[src/rtl/seq_sdiv_if.sv]
// Handshake bundle for seq_sdiv: operand channel (in_*) and result channel (out_*).
// The remainder signal exists only when SDIV_REM_EN is defined.
interface seq_sdiv_if #(
    parameter int unsigned WIDTH = 32
);
    logic             in_valid;
    logic             in_ready;
    logic [WIDTH-1:0] dividend;
    logic [WIDTH-1:0] divisor;
    logic             out_valid;
    logic             out_ready;
    logic [WIDTH-1:0] quotient;
    logic             ex;
`ifdef SDIV_REM_EN
    logic [WIDTH-1:0] remainder;

    modport master (
        output in_valid, dividend, divisor, out_ready,
        input  in_ready, out_valid, quotient, ex, remainder
    );
    modport slave (
        input  in_valid, dividend, divisor, out_ready,
        output in_ready, out_valid, quotient, ex, remainder
    );
`else
    modport master (
        output in_valid, dividend, divisor, out_ready,
        input  in_ready, out_valid, quotient, ex
    );
    modport slave (
        input  in_valid, dividend, divisor, out_ready,
        output in_ready, out_valid, quotient, ex
    );
`endif
endinterface

[src/rtl/seq_sdiv.sv]
// Multi-cycle signed restoring divider, one quotient bit per clock, truncating toward zero.
// Define SDIV_REM_EN to add the registered, sign-corrected remainder output.
module seq_sdiv #(
    parameter  int unsigned WIDTH = 32,
    localparam int unsigned CNT_W = $clog2(WIDTH + 1)
) (
    input  logic      clock,
    input  logic      resetn,
    seq_sdiv_if.slave bus
);

    typedef enum logic [1:0] {StIdle, StCalc, StFix, StDone} state_e;

    state_e             state_q, state_d;
    logic [CNT_W-1:0]   cnt_q, cnt_d;
    logic [WIDTH-1:0]   rem_q, rem_d;
    logic [WIDTH-1:0]   quo_q, quo_d;
    logic [WIDTH-1:0]   dvsr_q, dvsr_d;
    logic               neg_q_q, neg_q_d;
    logic [WIDTH-1:0]   quotient_q, quotient_d;
    logic               ex_q, ex_d;
    logic               out_valid_q, out_valid_d;
`ifdef SDIV_REM_EN
    logic               neg_r_q, neg_r_d;
    logic [WIDTH-1:0]   remainder_q, remainder_d;
`endif

    logic [WIDTH-1:0]   dvnd_mag, dvsr_mag;
    logic [WIDTH:0]     rem_shift;
    logic [WIDTH-1:0]   rem_diff;
    logic               rem_keep;

    // -2^(W-1) negates to itself, which is the correct unsigned magnitude.
    assign dvnd_mag = bus.dividend[WIDTH-1] ? -bus.dividend : bus.dividend;
    assign dvsr_mag = bus.divisor[WIDTH-1]  ? -bus.divisor  : bus.divisor;

    assign rem_shift = {rem_q, quo_q[WIDTH-1]};
    assign rem_keep  = rem_shift >= {1'b0, dvsr_q};
    assign rem_diff  = rem_shift[WIDTH-1:0] - dvsr_q;

    always_comb begin
        state_d     = state_q;
        cnt_d       = cnt_q;
        rem_d       = rem_q;
        quo_d       = quo_q;
        dvsr_d      = dvsr_q;
        neg_q_d     = neg_q_q;
        quotient_d  = quotient_q;
        ex_d        = ex_q;
        out_valid_d = out_valid_q;
`ifdef SDIV_REM_EN
        neg_r_d     = neg_r_q;
        remainder_d = remainder_q;
`endif
        case (state_q)
            StIdle: begin
                if (bus.in_valid) begin
                    neg_q_d = bus.dividend[WIDTH-1] ^ bus.divisor[WIDTH-1];
                    quo_d   = dvnd_mag;
                    dvsr_d  = dvsr_mag;
                    rem_d   = '0;
                    cnt_d   = CNT_W'(WIDTH - 1);
`ifdef SDIV_REM_EN
                    neg_r_d = bus.dividend[WIDTH-1];
`endif
                    if (bus.divisor == '0) begin
                        quotient_d = '0;
                        ex_d       = 1'b1;
`ifdef SDIV_REM_EN
                        remainder_d = bus.dividend;
`endif
                        state_d    = StDone;
                    end else begin
                        state_d = StCalc;
                    end
                end
            end
            StCalc: begin
                rem_d = rem_keep ? rem_diff : rem_shift[WIDTH-1:0];
                quo_d = {quo_q[WIDTH-2:0], rem_keep};
                if (cnt_q == '0) begin
                    state_d = StFix;
                end else begin
                    cnt_d = cnt_q - 1'b1;
                end
            end
            StFix: begin
                quotient_d  = neg_q_q ? -quo_q : quo_q;
                ex_d        = 1'b0;
                out_valid_d = 1'b1;
`ifdef SDIV_REM_EN
                remainder_d = neg_r_q ? -rem_q : rem_q;
`endif
                state_d     = StDone;
            end
            StDone: begin
                // Divide-by-zero enters with out_valid low; raise it one edge later.
                if (!out_valid_q) begin
                    out_valid_d = 1'b1;
                end else if (bus.out_ready) begin
                    out_valid_d = 1'b0;
                    state_d     = StIdle;
                end
            end
            default: state_d = StIdle;
        endcase
    end

    always_ff @(posedge clock or negedge resetn) begin
        if (!resetn) begin
            state_q     <= StIdle;
            cnt_q       <= '0;
            rem_q       <= '0;
            quo_q       <= '0;
            dvsr_q      <= '0;
            neg_q_q     <= 1'b0;
            quotient_q  <= '0;
            ex_q        <= 1'b0;
            out_valid_q <= 1'b0;
`ifdef SDIV_REM_EN
            neg_r_q     <= 1'b0;
            remainder_q <= '0;
`endif
        end else begin
            state_q     <= state_d;
            cnt_q       <= cnt_d;
            rem_q       <= rem_d;
            quo_q       <= quo_d;
            dvsr_q      <= dvsr_d;
            neg_q_q     <= neg_q_d;
            quotient_q  <= quotient_d;
            ex_q        <= ex_d;
            out_valid_q <= out_valid_d;
`ifdef SDIV_REM_EN
            neg_r_q     <= neg_r_d;
            remainder_q <= remainder_d;
`endif
        end
    end

    assign bus.in_ready  = (state_q == StIdle);
    assign bus.out_valid = out_valid_q;
    assign bus.quotient  = quotient_q;
    assign bus.ex        = ex_q;
`ifdef SDIV_REM_EN
    assign bus.remainder = remainder_q;
`endif

endmodule

[src/flat_wrapper.sv]
// flat-port wrapper written by rule: the top's interface ports become plain ports
module seq_sdiv_flat 
#(
    parameter  int unsigned WIDTH = 32,
    localparam int unsigned CNT_W = $clog2(WIDTH + 1)
)
  (clock, resetn, bus_in_valid, bus_dividend, bus_divisor, bus_out_ready, bus_in_ready, bus_out_valid, bus_quotient, bus_ex);
  seq_sdiv_if #(.WIDTH(WIDTH)) bus_i ();
  input  logic clock;
  input  logic resetn;
  input wire logic [$bits(bus_i.in_valid)-1:0] bus_in_valid;
  input wire logic [$bits(bus_i.dividend)-1:0] bus_dividend;
  input wire logic [$bits(bus_i.divisor)-1:0] bus_divisor;
  input wire logic [$bits(bus_i.out_ready)-1:0] bus_out_ready;
  output wire logic [$bits(bus_i.in_ready)-1:0] bus_in_ready;
  output wire logic [$bits(bus_i.out_valid)-1:0] bus_out_valid;
  output wire logic [$bits(bus_i.quotient)-1:0] bus_quotient;
  output wire logic [$bits(bus_i.ex)-1:0] bus_ex;
  assign bus_i.in_valid = bus_in_valid;
  assign bus_i.dividend = bus_dividend;
  assign bus_i.divisor = bus_divisor;
  assign bus_i.out_ready = bus_out_ready;
  assign bus_in_ready = bus_i.in_ready;
  assign bus_out_valid = bus_i.out_valid;
  assign bus_quotient = bus_i.quotient;
  assign bus_ex = bus_i.ex;
  seq_sdiv #(.WIDTH(WIDTH)) u_core (.clock(clock), .resetn(resetn), .bus(bus_i));
endmodule
[config.mk]
export PLATFORM = asap7
export DESIGN_NAME = seq_sdiv_flat
export DESIGN_NICKNAME = d
export VERILOG_FILES = /design/src/rtl/seq_sdiv_if.sv /design/src/rtl/seq_sdiv.sv /design/src/flat_wrapper.sv
export SDC_FILE = /design/constraint.sdc
export NUM_CORES = 1
export LEC_CHECK = 0
export ABC_AREA = 0
export ABC_CLOCK_PERIOD_IN_PS = 320
export BUFFER_PORTS_ARGS = -buffer_cell BUFx2_ASAP7_75t_R
export CORE_UTILIZATION = 45
export CORNER = BC
export DETAILED_ROUTE_END_ITERATION = 6
export PLACE_DENSITY = 0.78
export RECOVER_POWER = 25
export SLEW_MARGIN = 10
export SYNTH_ARGS = -nofsm -noshare
export SYNTH_HDL_FRONTEND = slang
export SYNTH_SLANG_ARGS = --single-unit
[constraint.sdc]
# times in ps, capacitances in fF
create_clock -name clock -period 320 [get_ports clock]
set_input_delay 32 -clock clock [delete_from_list [all_inputs] [get_ports clock]]
set_output_delay 32 -clock clock [all_outputs]
set_load 1 [all_outputs]
* Yosys cells after proc, flatten, opt, wreduce, memory -nomap -nowiden
Cells that the tools add are included.
Word-level totals: bits of input ports 68, logic and storage cells 62, flip-flop bits (word level) 139, output and inout bits 35
Operators by class: magnitude comparators 1, reductions and logical operators 11, muxes and demuxes 26, $add $sub $neg 5, eq/ne operators 9, bitwise gates (word level) 1
Operators with widths (number):
- two-way mux 32 bit | 8
- case mux 32 bit (2 select lines) | 3
- negator 32 bit | 3
- >= comparator 33 x 32 -> 1 bit | 1
- zero test 32 bit | 1
- subtractor 32 bit | 1
- two-way mux 6 bit | 2
- case mux 6 bit (2 select lines) | 1
- two-way mux 2 bit | 5
- case mux 2 bit (4 select lines) | 1
- zero test 6 bit | 1
- inequality test 2 x 1 -> 1 bit (second input constant) | 3
- inequality test 2 bit (second input constant) | 3
- AND reduction 3 bit | 2
- nonzero test 2 bit | 3
- subtractor 6 x 1 -> 6 bit (second input constant) | 1
- equality test 2 bit (second input constant) | 2
- two-way mux 1 bit | 4
- case mux 1 bit (2 select lines) | 2
- AND reduction 2 bit | 2
- AND reduction 4 bit | 1
- equality test 2 x 1 -> 1 bit (second input constant) | 1
- zero test 2 bit | 1
- bitwise XOR 1 bit | 1

* Logic depth before layout (Yosys ltp)
depth in word-level cells 4, gate-level depth with buffers 13

* Least setup slack after synthesis
Ideal clock, no wire load.
path kind input-to-reg, start point input port bus_divisor[4], end point register u_core.quotient_q[27], in the netlist u_core.bus.quotient[27], path slack -45.6 ps, arrival time 358.0 ps, stages 12, data required time 312.4 ps, path through OR5x1 OR5x1 OR3x1 OR5x1 OR3x1 OR2x2 BUFx6f OR5x1 AOI211x1 BUFx6f BUFx12f OAI22x1
On the way: longest elaborated chain between the ends 3
RTL lines:
- from (decl) | line flat_wrapper.sv:13 | input wire logic [$bits(bus_i.divisor)-1:0] bus_divisor;
- zero test 32 bit | line seq_sdiv.sv:66 | if (bus.divisor == '0) begin
- inequality test 2 x 1 -> 1 bit (no source line)
- AND reduction 3 bit (no source line)
- to (signal assigned) | line seq_sdiv.sv:131 | quotient_q <= quotient_d;
- to (decl) | line seq_sdiv.sv:20 | logic [WIDTH-1:0] quotient_q, quotient_d;
Every way passes these cells. A chain may end at the register's enable or synchronous reset.

* Worst setup path in the final report
start point register u_core.rem_q[15], end point register u_core.rem_q[6]
On the way: longest elaborated chain between the ends 3
RTL lines:
- from (decl) | line seq_sdiv.sv:16 | logic [WIDTH-1:0] rem_q, rem_d;
- from (signal assigned) | line seq_sdiv.sv:127 | rem_q <= rem_d;
- >= comparator 33 x 32 -> 1 bit | line seq_sdiv.sv:38 | assign rem_keep = rem_shift >= {1'b0, dvsr_q};
- two-way mux 32 bit | line seq_sdiv.sv:79 | rem_d = rem_keep ? rem_diff : rem_shift[WIDTH-1:0];
- case mux 32 bit (2 select lines) | line seq_sdiv.sv:55 | case (state_q)
Every way passes these cells.

==> results.yml <==
outcome:
  run_status: "complete, but fails checks"
  violations: "setup timing"
placement:
  dp_cells: 1594
  hpwl_um: 2706
  port_buffers: 102
  gp_congestion: 0.6420
detailed_routing:
  dr.first_iter.drc_count: 287
  remaining_drc_errors: 0
  wl_m2_um: 1246
  wl_per_cell_um: 2.100
  drt_wl_total_um: 3481
  viasPerCell: 7.487
  wl_m3_um: 1794
  vias: 12410
  routed-wl-m4_um: 329
  ant_nets: 0
  drt_first_pass_iters: 4
floorplanning:
  rows: 69
  ios: 103
  die_area_sq_um: 438.8
  core_area_sq_um: 352.1
  die-height_um: 20.95
  initial_core_util: 0.4588
  die_w_um: 20.95
cts:
  path_clk_slew_ps: 12
  clock_path_buffers: 2
  clock_latency_ps: 64
  cts_made_buffers: 17
  cts_num_sinks: 139
  tritoncts: "done"
  htreeDepth: 4
  cts_root_buffer: "BUFx4"
sta:
  finalClockSkew_ps: 5.041
  setup_viol: 3
  min_period_ps: 320.7
  grt_setup_unrepaired: "true"
  slew_headroom: 0.05044
  worstMarginPinSlew_ps: 303.9
  whs_ps: 2.159
  finalHoldViolCount: 0
  setup_ws_ps: -0.6642
  max_freq_mhz: 3119
  slew_viol_final: 0
  fin_crit_sh: 1.002
logic_synthesis:
  ys_seq_area_frac: 0.3262
  synth_area_sq_um: 161.5
  yosysUniqueCellTypes: 39
  syn_area_per_cell_sq_um: 0.1374
  async_flop_share: 1.000
  synth_flop_cell: "DFFASRHQNx1"
  ys_seq_elements: 139
  synth_top_area_share: 0.3262
  yosysTopAreaCell: "DFFASRHQNx1"
  syn_inst: 1176
  yosysWarningCount: 1
  synthTopCellsByArea: "DFFASRHQNx1 (33%), XNOR2x2 (10%), AO21x1 (6.3%), OA21x2 (5.3%), AND2x2 (4.1%)"
global_route:
  grt_overflow: 0
  grt_use_total: 0.09659
  grt_max_degree: 60
  grt_pass1_wl_um: 5545
  grt_pass1_vias: 11400
setup_path:
  crit_required_ps: 367
  crit_fanout: 26
  crit_type: "flip-flop to flip-flop"
  crit_path_end_kind: "flip-flop"
  crit_arrival_ps: 368
  cp-start-kind: "flip-flop"
final_layout:
  final_cell_mix: "DFFASRHQNx1 (139), TIEHIx1 (139), BUFx2 (129)"
  antennaDiodeCount: 0
  drive_gt1_frac: 0.4336
  layout.cells.non_filler: 1658
  layout.nets: 1577
  area_delta_synth_final_pct: 18.81
pwr:
  peakVddDrop_mv: 7.874
  p_int_mw: 2.733
  comb_power_share: 0.574
  p_switching_mw: 1.818
  p_leak_nw: 116.7
  p_seq_frac: 0.284
  swShare: 0.3994
  clkPwrFrac: 0.142
  p_per_area_nw_per_um2: 23710
flow_run:
  max-cap-violations: 0
hold_path:
  min_path_type: "input pin to flip-flop"
-- power by group through the flow --
stage | Clock, mW | Sequential, mW | Combinational [mW]
finish | 0.648 | 1.29 | 2.61
CTS | 0.653 | 1.29 | 2.59
global route | 0.676 | 1.31 | 2.72
detailed placement | 0 | 1.30 | 2.58
floorplan | 0 | 1.27 | 2.14
global placement | 0 | 1.30 | 2.55
-- synthesized netlist by cell type, drive strengths merged, types with 25 or more instances --
library cell,count
DFFASRHQN,139
AO21,117
INV,109
XNOR2,104
OA21,84
AND2,75
BUF,65
NAND2,64
OAI22,44
AO32,40
AND3,39
OR3,35
XOR2,35
OR2,32
OAI21,30
OA211,25
-- metal layers --
| layer | GRT usage | vias to the layer above | share of wire |
|---|---|---|---|
| M2 | 0.2204 | 6923 | 0.36 |
| M5 | 0.02263 | 4 | 0.029 |
| M4 | 0.01912 | 102 | 0.095 |
| M1 | - | 4685 | - |
| M3 | 0.2054 | 695 | 0.52 |
| M6 | 0 | 4 | 0 |
| M7 | 0.001681 | - | 0.0023 |
-- through the flow --
stage          setup TNS (ps)  total power, mW  instance area, sq um  setup slack [ps]  utilization
6_report              -0.8243            4.551                 191.9           -0.6642       0.5451
5_1_grt               -0.7240            4.705                 191.9           -0.4960       0.5451
4_1_cts                     0            4.532                 190.8             2.938       0.5418
3_5_place_dp           -462.1            3.881                 183.8            -18.11       0.5221
3_3_place_gp           -346.7            3.849                 183.8            -14.04       0.5221
2_1_floorplan           -1006            3.406                 167.6            -29.55            -
-- worst paths after layout --
path / cells after the start / slack [ps] / to / start
max: 11 / -0.7 / u_core.rem_q[6] / u_core.rem_q[15]
min: 4 / 2 / u_core.dvsr_q[30] / bus_divisor[30]
max reg2reg: 11 / -0.7 / u_core.rem_q[6] / u_core.rem_q[15]
min reg2reg: 1 / 38 / u_core.bus.quotient[31] / u_core.bus.quotient[31]
max in group asynchronous: 4 / 177 / u_core.cnt_q[3] / resetn
min in group asynchronous: 3 / 13 / u_core.rem_q[6] / resetn
-- area by class of cell --
cell class | count | area, sq um
multi-input combinational | 862 | 98.81
sequential | 139 | 52.69
fill | 1790 | 160.2
tie | 139 | 6.080
tap | 138 | 4.024
clock buffer | 18 | 3.543
inverter | 109 | 4.797
timing repair buffer | 240 | 20.05
clock inverter | 13 | 1.939
-- flip-flops by register name, indices dropped and copies added, names as in the netlist --
register and cells:
u_core.state_q 2, u_core.bus.quotient 32, u_core.cnt_q 6, u_core.quo_q 32, u_core.rem_q 32, u_core.dvsr_q 32
u_core.bus.out_valid 1, u_core.neg_q_q 1, u_core.bus.ex 1
-- critical path, cell delays in order, from the launching register on --
cell	delay, ps
DFFASRHQNx1	50
INVx1	19
AND2x2	24
AO221x1	22
OA211x2	27
AO221x1	24
AO21x1	22
AOI21x1	19
OAI21x1	12
BUFx6f	20
NAND3x1	23
AO32x1	21
-- cells by family (layout without fill, tap and decap cells) --
kind of cell             Yosys count  after routing  share of synthesized area
AO/OA/AOI/OAI                    396            396                     0.2781
XOR/XNOR                         139            139                     0.1380
adder cells (fa/ha/maj)           18             18                    0.01507
buffers and inverters            174            380                    0.06336
flip-flops                       139            139                     0.3262
other                              1            139                  0.0002708
AND/OR/NAND/NOR                  309            309                     0.1791
-- timing repair --
action / 4_1_cts / 5_1_grt
setup buffers: 0 / 8
hold buffers: 20 / 5
resized for setup: 0 / 2
endpoints found under the hold margin: 27 / 5
setup endpoints to repair: 0 / 22
Power figures use the tool's default switching activity.
